<file path="src/rtl/nonblocking_pipeline_pkg.sv">
`default_nettype none
// ============================================================================
// Module   : nonblocking_pkg
// Brief    : Shared constants and payload type for the a/b/c -> x pipeline.
// Revision : 1.0 - initial release
// ============================================================================
package nonblocking_pkg;

    // Default operand / result width.
    localparam int unsigned DEFAULT_WIDTH = 8;

    // Number of registered stages between operand acceptance and result.
    localparam int unsigned NUM_STAGES = 3;

    // Stage S1 payload at the default width: operand a (data), b and c.
    typedef struct packed {
        logic [DEFAULT_WIDTH-1:0] data;
        logic [DEFAULT_WIDTH-1:0] b;
        logic [DEFAULT_WIDTH-1:0] c;
    } s1_payload_t;

endpackage : nonblocking_pkg
`default_nettype wire

</file>
<file path="src/rtl/nonblocking_pipeline_pipe_stage.sv">
`default_nettype none
// ============================================================================
// Module   : pipe_stage
// Brief    : One elastic pipeline stage: a valid bit plus a payload register.
//            Loads upstream valid/payload when i_adv is high, holds otherwise.
// Revision : 1.0 - initial release
// ============================================================================
module pipe_stage #(
    parameter int unsigned DATA_W = 8
) (
    input  logic              clk,
    input  logic              rst,
    input  logic              i_adv,
    input  logic              i_valid,
    input  logic [DATA_W-1:0] i_data,
    output logic              o_valid,
    output logic [DATA_W-1:0] o_data
);

    logic              r_valid;
    logic [DATA_W-1:0] r_data;

    // Load from upstream when the stage may advance; otherwise hold.
    always_ff @(posedge clk) begin
        if (rst) begin
            r_valid <= 1'b0;
            r_data  <= '0;
        end else if (i_adv) begin
            r_valid <= i_valid;
            r_data  <= i_data;
        end
    end

    assign o_valid = r_valid;
    assign o_data  = r_data;

endmodule : pipe_stage
`default_nettype wire

</file>
<file path="src/rtl/nonblocking_pipeline.sv">
`default_nettype none
// ============================================================================
// Module   : nonblocking_pipeline
// Brief    : Three-stage valid/ready pipeline computing x = (a ^ b) | c.
//            S1 captures operands, S2 forms a ^ b, S3 forms the final OR.
//            Optional macro NONBLOCKING_PIPELINE_ACCUM_EN adds an XOR
//            accumulator (port acc) over every consumed result.
// Revision : 1.0 - initial release
// ============================================================================
module nonblocking_pipeline
    import nonblocking_pkg::*;
#(
    parameter int unsigned WIDTH = DEFAULT_WIDTH
) (
    input  logic             clk,
    input  logic             rst,
    input  logic             in_valid,
    output logic             in_ready,
    input  logic [WIDTH-1:0] a,
    input  logic [WIDTH-1:0] b,
    input  logic [WIDTH-1:0] c,
    output logic             out_valid,
    input  logic             out_ready,
    output logic [WIDTH-1:0] x,
`ifdef NONBLOCKING_PIPELINE_ACCUM_EN
    output logic [WIDTH-1:0] acc,
`endif
    output logic             busy
);

    // S1 payload at the configured width (same layout as s1_payload_t).
    typedef struct packed {
        logic [WIDTH-1:0] data;
        logic [WIDTH-1:0] b;
        logic [WIDTH-1:0] c;
    } s1_t;

    typedef struct packed {
        logic [WIDTH-1:0] data;
        logic [WIDTH-1:0] c;
    } s2_t;

    logic             w_v1;
    logic             w_v2;
    logic             w_v3;
    logic             w_adv1;
    logic             w_adv2;
    logic             w_adv3;
    s1_t              w_s1_in;
    s1_t              w_s1_q;
    s2_t              w_s2_in;
    s2_t              w_s2_q;
    logic [WIDTH-1:0] w_s3_in;
    logic [WIDTH-1:0] w_s3_q;
    logic [NUM_STAGES-1:0] w_valid;

    // Backpressure chain: a stage may advance if it is empty or its
    // downstream neighbour advances too.
    always_comb begin
        w_adv3 = !w_v3 || out_ready;
        w_adv2 = !w_v2 || w_adv3;
        w_adv1 = !w_v1 || w_adv2;
    end

    // Reset empties every stage, so the input side reports ready while rst
    // is asserted; anything presented then is discarded by the stage reset.
    assign in_ready = rst || w_adv1;

    // Per-stage combinational functions feeding each register.
    always_comb begin
        w_s1_in.data = a;
        w_s1_in.b    = b;
        w_s1_in.c    = c;
        w_s2_in.data = w_s1_q.data ^ w_s1_q.b;
        w_s2_in.c    = w_s1_q.c;
        w_s3_in      = w_s2_q.data | w_s2_q.c;
    end

    pipe_stage #(.DATA_W(3 * WIDTH)) u_s1 (
        .clk     (clk),
        .rst     (rst),
        .i_adv   (w_adv1),
        .i_valid (in_valid),
        .i_data  (w_s1_in),
        .o_valid (w_v1),
        .o_data  (w_s1_q)
    );

    pipe_stage #(.DATA_W(2 * WIDTH)) u_s2 (
        .clk     (clk),
        .rst     (rst),
        .i_adv   (w_adv2),
        .i_valid (w_v1),
        .i_data  (w_s2_in),
        .o_valid (w_v2),
        .o_data  (w_s2_q)
    );

    pipe_stage #(.DATA_W(WIDTH)) u_s3 (
        .clk     (clk),
        .rst     (rst),
        .i_adv   (w_adv3),
        .i_valid (w_v2),
        .i_data  (w_s3_in),
        .o_valid (w_v3),
        .o_data  (w_s3_q)
    );

    assign w_valid   = {w_v3, w_v2, w_v1};
    assign busy      = |w_valid;
    assign out_valid = w_v3;
    assign x         = w_s3_q;

`ifdef NONBLOCKING_PIPELINE_ACCUM_EN
    logic [WIDTH-1:0] r_acc;

    // Fold every consumed result into the running XOR signature.
    always_ff @(posedge clk) begin
        if (rst) begin
            r_acc <= '0;
        end else if (w_v3 && out_ready) begin
            r_acc <= r_acc ^ w_s3_q;
        end
    end

    assign acc = r_acc;
`endif

endmodule : nonblocking_pipeline
`default_nettype wire

</file>
<file path="config.mk">
export PLATFORM = ihp-sg13g2
export DESIGN_NAME = nonblocking_pipeline
export DESIGN_NICKNAME = d
export VERILOG_FILES = /design/src/rtl/nonblocking_pipeline_pkg.sv /design/src/rtl/nonblocking_pipeline_pipe_stage.sv /design/src/rtl/nonblocking_pipeline.sv
export SDC_FILE = /design/constraint.sdc
export NUM_CORES = 1
export LEC_CHECK = 0
export BUFFER_PORTS_ARGS = -buffer_cell sg13g2_buf_2
export CORE_MARGIN = 25
export CORE_UTILIZATION = 50
export CTS_BUF_LIST = sg13g2_buf_4
export CTS_CLUSTER_DIAMETER = 40
export DETAILED_ROUTE_END_ITERATION = 7
export HOLD_SLACK_MARGIN = 0.12
export PLACE_DENSITY_LB_ADDON = 0.1
export SETUP_SLACK_MARGIN = 0.15
export SLEW_MARGIN = 20
export SYNTH_ARGS = -nofsm -noshare
export SYNTH_HDL_FRONTEND = slang
export SYNTH_SLANG_ARGS = --single-unit
</file>
<file path="constraint.sdc">
create_clock -name clk -period 0.9 [get_ports clk]
set_input_delay 0.18 -clock clk [delete_from_list [all_inputs] [get_ports clk]]
set_output_delay 0.18 -clock clk [all_outputs]
set_load 0.005 [all_outputs]
</file>
## Yosys cells after proc, flatten, opt, wreduce, memory -nomap -nowiden

Index checks and enable logic that the tools add are counted.

- Register bits: 51
- Bits of input ports: 28
- Output and inout bits: 11
- Logic and storage cells: 16

- Bitwise operators: 2
- Reductions and logical operators: 8

Operator list:

| cell | count |
|---|---|
| $or 8x8->8 | 1 |
| $xor 8x8->8 | 1 |
| $logic_or 1x1->1 | 4 |
| $logic_not 1->1 | 3 |
| $reduce_or 3->1 | 1 |

## Logic depth before layout (Yosys ltp)

Gate-level depths: netlist of the first run.

- Depth in word-level cells: 5
- Mapped depth: 5
- Mapped depth without buffers: 3

## Modules after synthesis

A second synthesis of the first run with hierarchy kept.

- Cells, all modules: 246
- Area, all modules: 4766.4 µm²

Modules (own cells, without submodules):

| module | times used | cells each | area each (µm²) | sequential area each (µm²) |
|---|---|---|---|---|
| pipe_stage at u_s1 | 1 | 110 | 2275.3 | 1224.7 |
| pipe_stage at u_s2 | 1 | 75 | 1531.4 | 832.8 |
| pipe_stage at u_s3 | 1 | 38 | 705.8 | 440.9 |
| nonblocking_pipeline | 1 | 23 | 254.0 | 0.0 |

## Least setup slack after synthesis of the first run

No wires, ideal clock.

- Kind: reg2reg
- From: reg u_s3.r_valid, in the netlist u_s3.o_valid
- To: reg u_s1.r_data[10], in the netlist u_s1.o_data[10]
- Library setup time: 122 ps
- Arrival time: 737 ps
- Required time: 778 ps
- Setup slack: 41 ps
- Cell stages (with the launch flop): 6
- Cells stage by stage: dfrbpq_1 nand3b_1 buf_4 nor2_2 buf_8 mux2_1

- Word-level cells in the longest chain between the ends: 4

RTL lines:

| item | RTL line | text |
|---|---|---|
| from (decl) | nonblocking_pipeline_pipe_stage.sv:20 | `logic r_valid;` |
| from (signal assigned) | nonblocking_pipeline_pipe_stage.sv:29 | `r_valid <= i_valid;` |
| $logic_not 1->1 | nonblocking_pipeline.sv:60 | `w_adv3 = !w_v3 \|\| out_ready;` |
| $logic_or 1x1->1 | nonblocking_pipeline.sv:60 |  |
| $logic_or 1x1->1 | nonblocking_pipeline.sv:61 | `w_adv2 = !w_v2 \|\| w_adv3;` |
| $logic_or 1x1->1 | nonblocking_pipeline.sv:62 | `w_adv1 = !w_v1 \|\| w_adv2;` |
| to (signal assigned) | nonblocking_pipeline_pipe_stage.sv:30 | `r_data <= i_data;` |
| to (decl) | nonblocking_pipeline_pipe_stage.sv:21 | `logic [DATA_W-1:0] r_data;` |

No other way between the ends.
A chain may end at the register's enable or synchronous reset.

## Worst setup path in the final report of the first run

- From: reg u_s3.r_valid, in the netlist u_s3.o_valid
- To: out in_ready

- Word-level cells in the longest chain between the ends: 5

RTL lines:

| item | RTL line | text |
|---|---|---|
| $logic_not 1->1 | nonblocking_pipeline.sv:60 |  |
| $logic_or 1x1->1 | nonblocking_pipeline.sv:60 |  |
| $logic_or 1x1->1 | nonblocking_pipeline.sv:61 |  |
| $logic_or 1x1->1 | nonblocking_pipeline.sv:62 |  |
| $logic_or 1x1->1 | nonblocking_pipeline.sv:67 | `assign in_ready = rst \|\| w_adv1;` |
| to (decl) | nonblocking_pipeline.sv:18 | `output logic in_ready,` |

No other way between the ends.

==> results of run 1 <==
[cells in the mapped netlist, drive strengths merged]
master and count:
or2 1, dfrbpq 51, nand2 9, inv 4, tiehi 1, nand3 8, o21ai 8, nor2 9
a21oi 19, nor2b 49, mux2 24, xnor2 8, nor3 16, nand3b 1, nand2b 1, or3 1
buf 16
[power by group through the flow]
stage / combinational [mW] / clock [mW] / sequential, mW
3_5_place_dp: 0.317 / 0 / 3.27
4_1_cts: 0.326 / 0.922 / 3.23
2_1_floorplan: 0.199 / 0 / 3.26
6_report: 0.337 / 0.891 / 3.24
5_1_grt: 0.378 / 1.01 / 3.24
3_3_place_gp: 0.310 / 0 / 3.27
[cell families after synthesis]
logic type             count (synthesis)  synth area share [%]
flip-flops                            51                  57.5
other                                  1                 0.167
buffers and inverters                 20                  4.59
XOR/XNOR                               8                  2.67
AND/OR/NAND/NOR                       95                  19.4
multiplexers                          24                  10.0
AO/OA/AOI/OAI                         27                  5.64
[cell usage in the layout (no fill, tap or decap), types with 2 or more instances in the layout]
master     n
nor2b_1   48
nand2_2    7
buf_1     25
a21oi_2    4
nand3_1    8
buf_2     45
tiehi     51
buf_4     11
xnor2_1    8
a21oi_1   15
nor3_1    16
inv_1     11
nor2_1     8
mux2_1    24
dfrbpq_1  50
o21ai_1    8
buf_8     12
buf_16     4
nand2_1    2
[flip-flops by register name (all words and copies together) (netlist names)]
name,count
u_s3.o_valid,1
u_s3.o_data,8
u_s1.o_data,24
u_s2.o_valid,1
u_s2.o_data,16
u_s1.o_valid,1
[cell type report]
cell class,instances,share of cell area (%)
sequential,51,42.7
multi-input combinational,154,28.9
timing repair buffer,89,18.8
tie,51,6.33
clock buffer,9,2.23
clock inverter,7,0.651
inverter,4,0.372
[worst paths after layout]
path                            slack [ns]                        start                            to
worst max-delay path                 -0.21    u_s3.o_valid$_SDFFE_PP0P_                      in_ready
worst min-delay path                  0.20                         b[0]   u_s1.o_data[8]$_SDFFE_PP0P_
worst max register to register       -0.21    u_s3.o_valid$_SDFFE_PP0P_  u_s1.o_data[18]$_SDFFE_PP0P_
worst min register to register        0.31  u_s1.o_data[5]$_SDFFE_PP0P_   u_s2.o_data[5]$_SDFFE_PP0P_
[routing by layer]
| layer | GRT usage, % | share of wire, % |
|---|---|---|
| Metal5 | 0 | 0 |
| Metal4 | 0 | 0.61 |
| Metal3 | 7.90 | 42 |
| Metal2 | 12.9 | 58 |
[worst register-to-register path: stages (launching register included)]
cell and delay, ns:
dfrbpq_2 0.19, nand3b_1 0.12, nor2_2 0.10, buf_8 0.10, buf_1 0.08, buf_8 0.08
buf_16 0.07, buf_4 0.09, mux2_1 0.16
[timing repair]
action,4_1_cts,5_1_grt
endpoints found under the setup margin,53,53
setup buffers,4,4
hold buffers,0,1
cloned,0,0
pin swaps,3,2
resized for setup,13,28
endpoints found under the hold margin,0,1
==> flow_summary.json, run 1 <==
{
  "critPathTopFamily": "simple AND/OR/NAND/NOR gates",
  "io_pins": 39,
  "worstMarginPinSlew_ns": 0.183,
  "cts-htree-levels": 3,
  "yosys_warnings": 1,
  "switchingPower_uw": 687,
  "n_tap_cell": 0,
  "vias": 1734,
  "grt_antenna_before_repair": 0,
  "wl_metal2_mm": 4.32,
  "synth_top_area_share_pct": 57.5,
  "finalClockSkew_ns": 0.00485,
  "cp_max_fo": 2,
  "maxSlewHeadroom_pct": 92.7,
  "ff_latch_area_um2": 2500,
  "critical_path_class": "flop to output port",
  "ant_nets": 0,
  "grt_max_degree": 9,
  "hold_ws_ns": 0.202,
  "metal3WireLength_mm": 3.13,
  "drt-total-wl_mm": 7.50,
  "finalSetupViolations": 36,
  "layout.cells.non_filler": 365,
  "clk_path_buf_depth": 2,
  "clock_latency_ns": 0.23,
  "drive_gt1_share_pct": 23.8,
  "seq_power_share_pct": 72.5,
  "leakagePower_nw": 195,
  "rows": 24,
  "grt_pass1_vias": 1920,
  "placed_area_um2": 5290,
  "synth.top_cells.by_area": "dfrbpq_1, mux2_1, nor2b_1",
  "yosysSeqAreaShare_pct": 57.5,
  "drv_slew": 0,
  "numCtsBuffers": 9,
  "yosysUniqueCellTypes": 22,
  "critical_path.max_stage_delay_ns": 0.19,
  "p_int_mw": 3.78,
  "rr_worst_depth": 8,
  "switching_share_pct": 15.4,
  "grt_setup_unrepaired": "true",
  "drv_cap": 0,
  "dr.first_iter.drc_count": 92,
  "tritoncts": "done",
  "multi_input_area_um2": 1690,
  "postLayoutCellArea_um2": 5850,
  "synth_area_um2": 4350,
  "finalHoldViolations": 0,
  "wl_per_cell_um": 20.6,
  "fp.dieW_um": 143,
  "root_buffer": "buf_4",
  "clock_power_share_pct": 20.0,
  "initial_core_util_pct": 51.7,
  "grt_pass1_wl_mm": 11.3,
  "place_congestion": 0.466,
  "dieArea_um2": 20500,
  "cts.clk_slew.worst_paths_ns": 0.05,
  "core_region_area_um2": 8400,
  "required_ns": 0.72,
  "dp_cells": 340,
  "min_path_type": "input pin to flop",
  "start_kind": "flop",
  "critical-path-slowest-cell": "dfrbpq_2",
  "end_kind": "output port",
  "crit_buf_inv": 3,
  "num-nets-final": 388,
  "die_h_um": 143,
  "num_antenna_cells": 0,
  "crit_cells": 6,
  "dr_wl_metal4_um": 46,
  "syn_to_final_growth_pct": 34.6,
  "clock-sinks": 51,
  "fmax_mhz": 905,
  "num-fill-cells": 424,
  "synth_top_cell_by_area": "dfrbpq_1",
  "drc": 0,
  "synth-seq-cells": 51,
  "crit_chain": "nand3b_1 > nor2_2 > buf_8 > buf_16 > nand2_2 > buf_2",
  "vias_per_cell": 4.75,
  "ir_drop_mv": 7.27,
  "syn_inst": 226,
  "grt_overflow": 0,
  "p_per_area_nw_per_um2": 763,
  "dr.pass1.iters": 4,
  "whs_path_depth": 3,
  "post-place-ws_ns": -0.124,
  "timing.final.crit_period_ns": 1.11,
  "fin_ws_ns": -0.205,
  "track_usage_pct": 5.06,
  "status": "complete, but fails checks",
  "io_buffers": 38,
  "violations": "negative setup slack",
  "fin_crit_sh_pct": 123,
  "avgSynthCellArea_um2": 19.2,
  "drv_fanout": 0,
  "setup_tns_ns": -4.58,
  "design_power_total_mw": 4.46,
  "final_util_pct": 69.6,
  "dp_hpwl_mm": 5.78,
  "comb_power_share_pct": 7.5,
  "arrival_ns": 0.93
}
Power figures use the tool's default switching activity.
==> run 2, diff against run 1 <==
--- a/config.mk
+++ b/config.mk
@@ -17,4 +17,5 @@
 export SLEW_MARGIN = 20
 export SYNTH_ARGS = -nofsm -noshare
 export SYNTH_HDL_FRONTEND = slang
+export SYNTH_HIERARCHICAL = 1
 export SYNTH_SLANG_ARGS = --single-unit
==> flow_summary.json, run 2 <==
{
  "status": "complete, but fails checks",
  "violations": "negative setup slack",
  "ir_drop_mv": 4.77,
  "root_buffer": "buf_4",
  "synth_commonest_cells": "nand2_1, dfrbpq_1, nand2b_1, a21oi_2, a21oi_1",
  "switching_share_pct": 15.8,
  "dr.pass1.iters": 4,
  "seq_power_share_pct": 71.7,
  "synth.top_cells.by_area": "dfrbpq_1, a21oi_2, nand2b_1",
  "drv_cap": 0,
  "cts.clk_slew.worst_paths_ns": 0.05,
  "dp_hpwl_mm": 5.57,
  "r2r_slack_ns": -0.11,
  "yosysSeqAreaShare_pct": 52.4,
  "metal3WireLength_mm": 3.41,
  "vias": 1949,
  "p_per_area_nw_per_um2": 681,
  "critPathTopFamily": "simple AND/OR/NAND/NOR gates",
  "synth_top_area_share_pct": 52.4,
  "crit_buf_inv": 3,
  "critical-path-slowest-cell": "dfrbpq_2",
  "critical_path.max_stage_delay_ns": 0.20,
  "required_ns": 1.01,
  "wl_metal2_mm": 4.49,
  "p_int_mw": 3.79,
  "initial_core_util_pct": 52.0,
  "die_h_um": 148,
  "num_antenna_cells": 0,
  "end_kind": "flop",
  "fin_ws_ns": -0.114,
  "yosysUniqueCellTypes": 16,
  "grt_overflow": 0,
  "drt-total-wl_mm": 8.02,
  "synth_area_um2": 4770,
  "track_usage_pct": 5.02,
  "drv_slew": 0,
  "synth-seq-cells": 51,
  "finalHoldViolations": 0,
  "hold_ws_ns": 0.139,
  "design_power_total_mw": 4.50,
  "grt_max_degree": 9,
  "drc": 0,
  "grt_pass1_vias": 2066,
  "io_buffers": 38,
  "ant_nets": 0,
  "fp.dieW_um": 148,
  "crit_top_cell": "buf_16",
  "worstMarginPinSlew_ns": 0.230,
  "switchingPower_uw": 710,
  "vias_per_cell": 4.84,
  "clk_path_buf_depth": 2,
  "grt_antenna_before_repair": 0,
  "post-place-ws_ns": -0.0575,
  "core_region_area_um2": 9160,
  "clock_latency_ns": 0.23,
  "cp_max_fo": 7,
  "drv_fanout": 0,
  "maxSlewHeadroom_pct": 90.8,
  "syn_inst": 246,
  "grt_setup_unrepaired": "true",
  "arrival_ns": 1.13,
  "grt_pass1_wl_mm": 12.3,
  "clock_power_share_pct": 20.0,
  "finalSetupViolations": 52,
  "fmax_mhz": 986,
  "drive_gt1_share_pct": 35.5,
  "final_common_cell": "tiehi",
  "rows": 25,
  "crit_chain": "nor2b_2 > nand3_1 > buf_4 > buf_16 > buf_16 > nand2b_1 > a21oi_2",
  "place_congestion": 0.479,
  "fin_crit_sh_pct": 113,
  "yosys_warnings": 6,
  "yosysMostFrequentCell": "nand2_1",
  "cts-htree-levels": 3,
  "start_kind": "flop",
  "dieArea_um2": 21800,
  "n_tap_cell": 0,
  "clock-sinks": 51,
  "numCtsBuffers": 9,
  "syn_to_final_growth_pct": 38.7,
  "largest_reg_flops": 24,
  "timing.final.crit_period_ns": 1.01,
  "synth_top_cell_by_area": "dfrbpq_1",
  "layout_common_cells": "tiehi, nand2b_1, dfrbpq_1",
  "comb_power_share_pct": 8.3,
  "finalClockSkew_ns": 0.00485,
  "ys.flop_type": "dfrbpq_1",
  "leakagePower_nw": 219,
  "min_path_type": "input pin to flop",
  "tritoncts": "done",
  "critical_path_class": "flop to flop",
  "avgSynthCellArea_um2": 19.4,
  "dr.first_iter.drc_count": 57,
  "num-nets-final": 426,
  "io_pins": 39,
  "num-fill-cells": 404,
  "wl_per_cell_um": 19.9,
  "dr_wl_metal4_um": 114
}
## run 2: cell types whose count changed after synthesis, moves of 16 or more
cell      change
mux2_1       -24
a21oi_2      +39
nand2_1      +43
nor3_1       -16
nand2b_1     +50
nor2b_1      -48
## run 2: stage by stage
step | TNS [ns] | std cells | utilization (%) | cell area, um2
after floorplan | -0.737 | 294 | - | 5120
after global placement | -0.319 | 354 | 58.9 | 5400
after detailed placement | -0.739 | 354 | 58.9 | 5400
after CTS | -1.23 | 387 | 65.6 | 6010
after global routing | -6.92 | 403 | 72.1 | 6610
final | -2.82 | 403 | 72.1 | 6610
## run 2: kinds of logic after synthesis
logic type / after synthesis / share of synthesized area (%)
AO/OA/AOI/OAI: 51 / 14.2
XOR/XNOR: 8 / 2.44
buffers and inverters: 18 / 10.4
flip-flops: 51 / 52.4
other: 3 / 0.457
AND/OR/NAND/NOR: 115 / 20.1
## run 2: metal layers
layer,track usage (%),vias to the layer above,share of wire [%]
Metal5,0,-,0
Metal4,0.0211,0,1.4
Metal3,8.24,24,43
Metal2,12.3,833,56
Metal1,-,1092,-
## run 2: worst register-to-register path, stage by stage (launching register included)
cell      delay (ns)
dfrbpq_2        0.20
nor2b_2         0.12
nand3_1         0.11
buf_4           0.13
buf_16          0.09
buf_16          0.07
nand2b_1        0.10
a21oi_2         0.08
## run 2: power by group through the flow
stage                     registers, mW  clock network (mW)  logic [mW]
after floorplan                    3.25                   0       0.176
final                              3.23               0.900       0.374
after CTS                          3.22               0.936       0.329
after global placement             3.26                   0       0.277
after detailed placement           3.27                   0       0.282
after global routing               3.23                1.04       0.416
## run 2: area by class of cell
type	count	area (um2)	share of cell area [%]
tie cells	51	370	5.60
clock inverters	7	38.1	0.576
flip-flops and latches	51	2500	37.8
inverters	2	16.3	0.247
clock buffers	9	131	1.98
repair buffers	109	1730	26.2
multi-input cells	174	1820	27.5
## run 2: what timing repair did
item                                    CTS  global route
setup buffers                             3             6
endpoints found under the setup margin   53            54
resized for setup                        26            41
pin swaps                                 9            22
hold endpoints to repair                 14             9
hold buffers                             14            10
## run 2: path summary, 6_finish.rpt
check / startpoint / endpoint / cells after the start
worst max register to register: u_s3/o_valid$_SDFFE_PP0P_ / u_s1/o_data[19]$_SDFFE_PP0P_ / 7
worst min register to register: u_s3/o_data[1]$_SDFFE_PP0P_ / u_s3/o_data[1]$_SDFFE_PP0P_ / 2
worst min-delay path: a[0] / u_s1/o_data[16]$_SDFFE_PP0P_ / 3
worst max-delay path: u_s3/o_valid$_SDFFE_PP0P_ / u_s1/o_data[19]$_SDFFE_PP0P_ / 7
==> run 3, diff against run 2 <==
--- a/config.mk
+++ b/config.mk
@@ -5,6 +5,7 @@
 export SDC_FILE = /design/constraint.sdc
 export NUM_CORES = 1
 export LEC_CHECK = 0
+export ABC_AREA = 1
 export BUFFER_PORTS_ARGS = -buffer_cell sg13g2_buf_2
 export CORE_MARGIN = 25
 export CORE_UTILIZATION = 50
==> flow_summary.json, run 3 <==
{
  "status": "complete, but fails checks",
  "violations": "negative setup slack",
  "tritoncts": "done",
  "grt_pass1_vias": 2445,
  "die_h_um": 158,
  "crit_path_end": "in_ready",
  "design_power_total_mw": 4.56,
  "grt_antenna_before_repair": 0,
  "place_congestion": 0.478,
  "synth_top_area_share_pct": 43.1,
  "finalClockSkew_ns": 0.00349,
  "start_kind": "flop",
  "r2r_slack_ns": -0.07,
  "dieArea_um2": 24900,
  "layout.cells.non_filler": 536,
  "yosys_warnings": 6,
  "rr_worst_depth": 9,
  "grt_overflow": 0,
  "layout_common_cells": "inv_1, nand2_2, nand2_1",
  "num_antenna_cells": 0,
  "initial_core_util_pct": 51.2,
  "synth-seq-cells": 51,
  "clock_latency_ns": 0.23,
  "core_region_area_um2": 11300,
  "drv_slew": 0,
  "cts.clk_slew.worst_paths_ns": 0.05,
  "drv_cap": 0,
  "num-nets-final": 559,
  "n_tap_cell": 0,
  "grt_setup_unrepaired": "true",
  "fmax_mhz": 1020,
  "syn_to_final_growth_pct": 24.7,
  "vias": 2251,
  "startpoint": "u_s3/o_valid$_SDFFE_PP0P_",
  "clock-sinks": 51,
  "numCtsBuffers": 9,
  "maxSlewHeadroom_pct": 95.2,
  "finalSetupViolations": 46,
  "synth_area_um2": 5800,
  "timing.final.crit_period_ns": 0.976,
  "drive_gt1_share_pct": 40.9,
  "synth_commonest_cells": "nand2_1, inv_1, dfrbpq_1, nand2_2, nor2b_2",
  "top_usage_layer": "Metal2",
  "synth_top_cell_by_area": "dfrbpq_1",
  "ys.flop_type": "dfrbpq_1",
  "min_path_type": "input pin to flop",
  "root_buffer": "buf_4",
  "end_kind": "output port",
  "final_common_cell": "inv_1",
  "vias_per_cell": 4.20,
  "critical_path_class": "flop to output port",
  "grt_max_degree": 9,
  "reg2reg_to": "u_s1/o_data[16]$_SDFFE_PP0P_",
  "yosysMostFrequentCell": "nand2_1",
  "hold_buffers": 0,
  "clk_path_buf_depth": 2,
  "fin_ws_ns": -0.0762,
  "worstMarginPinSlew_ns": 0.119,
  "use_metal4_pct": 0,
  "cp_max_fo": 2,
  "dp_hpwl_mm": 6.12,
  "yosysSeqAreaShare_pct": 43.1,
  "dp_cells": 506,
  "track_usage_pct": 4.75,
  "synth.top_cells.by_area": "dfrbpq_1, nand2_1, inv_1",
  "grt_pass1_wl_mm": 13.5,
  "finalHoldViolations": 0,
  "ant_nets": 0,
  "arrival_ns": 0.80,
  "use_metal3_pct": 7.70,
  "gr-usage-metal2_pct": 11.7,
  "drt-total-wl_mm": 8.06,
  "fin_crit_sh_pct": 108,
  "cts-htree-levels": 3,
  "yosysUniqueCellTypes": 18,
  "io_buffers": 38,
  "drv_fanout": 0,
  "required_ns": 0.72,
  "fp.dieW_um": 158,
  "rows": 28,
  "largest_reg_flops": 24,
  "dr.first_iter.drc_count": 70,
  "ir_drop_mv": 9.04,
  "syn_inst": 403,
  "drc": 0,
  "reg2reg_from": "u_s3/o_valid$_SDFFE_PP0P_",
  "dr.pass1.iters": 2,
  "wl_per_cell_um": 15.0,
  "io_pins": 39,
  "avgSynthCellArea_um2": 14.4,
  "p_per_area_nw_per_um2": 631,
  "leakagePower_nw": 299
}
-- run 3: cell count changes after synthesis, sizes merged --
cell / before / now
nor2b: 1 / 51
or3: 1 / 0
inv: 2 / 111
nor2: 0 / 2
nand2b: 51 / 0
a21oi: 51 / 0
nand2: 52 / 155
buf: 16 / 12
-- run 3: logic make-up (layout without fill, tap and decap cells) --
kind of cell,after synthesis,count (layout),synth area share [%]
xor+xnor,8,8,2.00
buf+inv,123,208,20.4
flops,51,51,43.1
other cells,3,51,0.375
simple gates,218,218,34.2
-- run 3: timing repair --
item / CTS / global route
pin swaps: 5 / 1
setup endpoints to repair: 54 / 54
hold endpoints to repair: 0 / 0
resized for setup: 43 / 37
setup buffers: 9 / 5
-- run 3: where the power goes --
part | total (mW) | internal [mW] | switching, mW
clock network | 0.900 | 0.393 | 0.507
logic | 0.432 | 0.199 | 0.233
registers | 3.23 | 3.19 | 0.0394
-- run 3: per-layer routing --
layer	vias to the layer above	wire length (um)
Metal3	0	3530
Metal4	0	0
Metal2	897	4530
Metal1	1354	-
Metal5	-	0
-- run 3: cell type report --
cell class | instances | area (um2)
clock buffer | 9 | 131
clock inverter | 7 | 38.1
fill | 639 | 4100
inverter | 111 | 704
multi-input combinational | 226 | 2290
sequential | 51 | 2500
tie | 51 | 370
timing repair buffer | 81 | 1190
-- run 3: stage by stage --
| stage | hold WS (ns) | cell area (um2) | TNS, ns | worst slack [ns] | utilization, % |
|---|---|---|---|---|---|
| 4_1_cts | 0.148 | 7010 | -3.14 | -0.113 | 61.8 |
| 6_report | 0.163 | 7230 | -2.05 | -0.0762 | 63.8 |
| 3_3_place_gp | 0.339 | 6510 | -0.948 | -0.0541 | 57.4 |
| 3_5_place_dp | 0.336 | 6510 | -1.08 | -0.0674 | 57.4 |
| 2_1_floorplan | 0.317 | 6150 | -0.0859 | -0.00430 | - |
| 5_1_grt | 0.142 | 7230 | -6.56 | -0.166 | 63.8 |
-- run 3: worst min-delay path by stage --
stage / start / end / cells after the start
after floorplan: u_s1/o_data[0]$_SDFFE_PP0P_ / u_s2/o_data[0]$_SDFFE_PP0P_ / 4
after global placement: u_s1/o_data[1]$_SDFFE_PP0P_ / u_s2/o_data[1]$_SDFFE_PP0P_ / 4
after detailed placement: u_s2/o_data[3]$_SDFFE_PP0P_ / u_s2/o_data[3]$_SDFFE_PP0P_ / 3
after CTS: c[1] / u_s1/o_data[1]$_SDFFE_PP0P_ / 5
after global routing: c[4] / u_s1/o_data[4]$_SDFFE_PP0P_ / 5
final: c[1] / u_s1/o_data[1]$_SDFFE_PP0P_ / 5
-- run 3: worst max-delay path, stage by stage, from the launching register on --
cell and delay, ns:
dfrbpq_2 0.21, inv_4 0.03, nor2_2 0.05, buf_2 0.08
nand4_1 0.10, buf_2 0.11
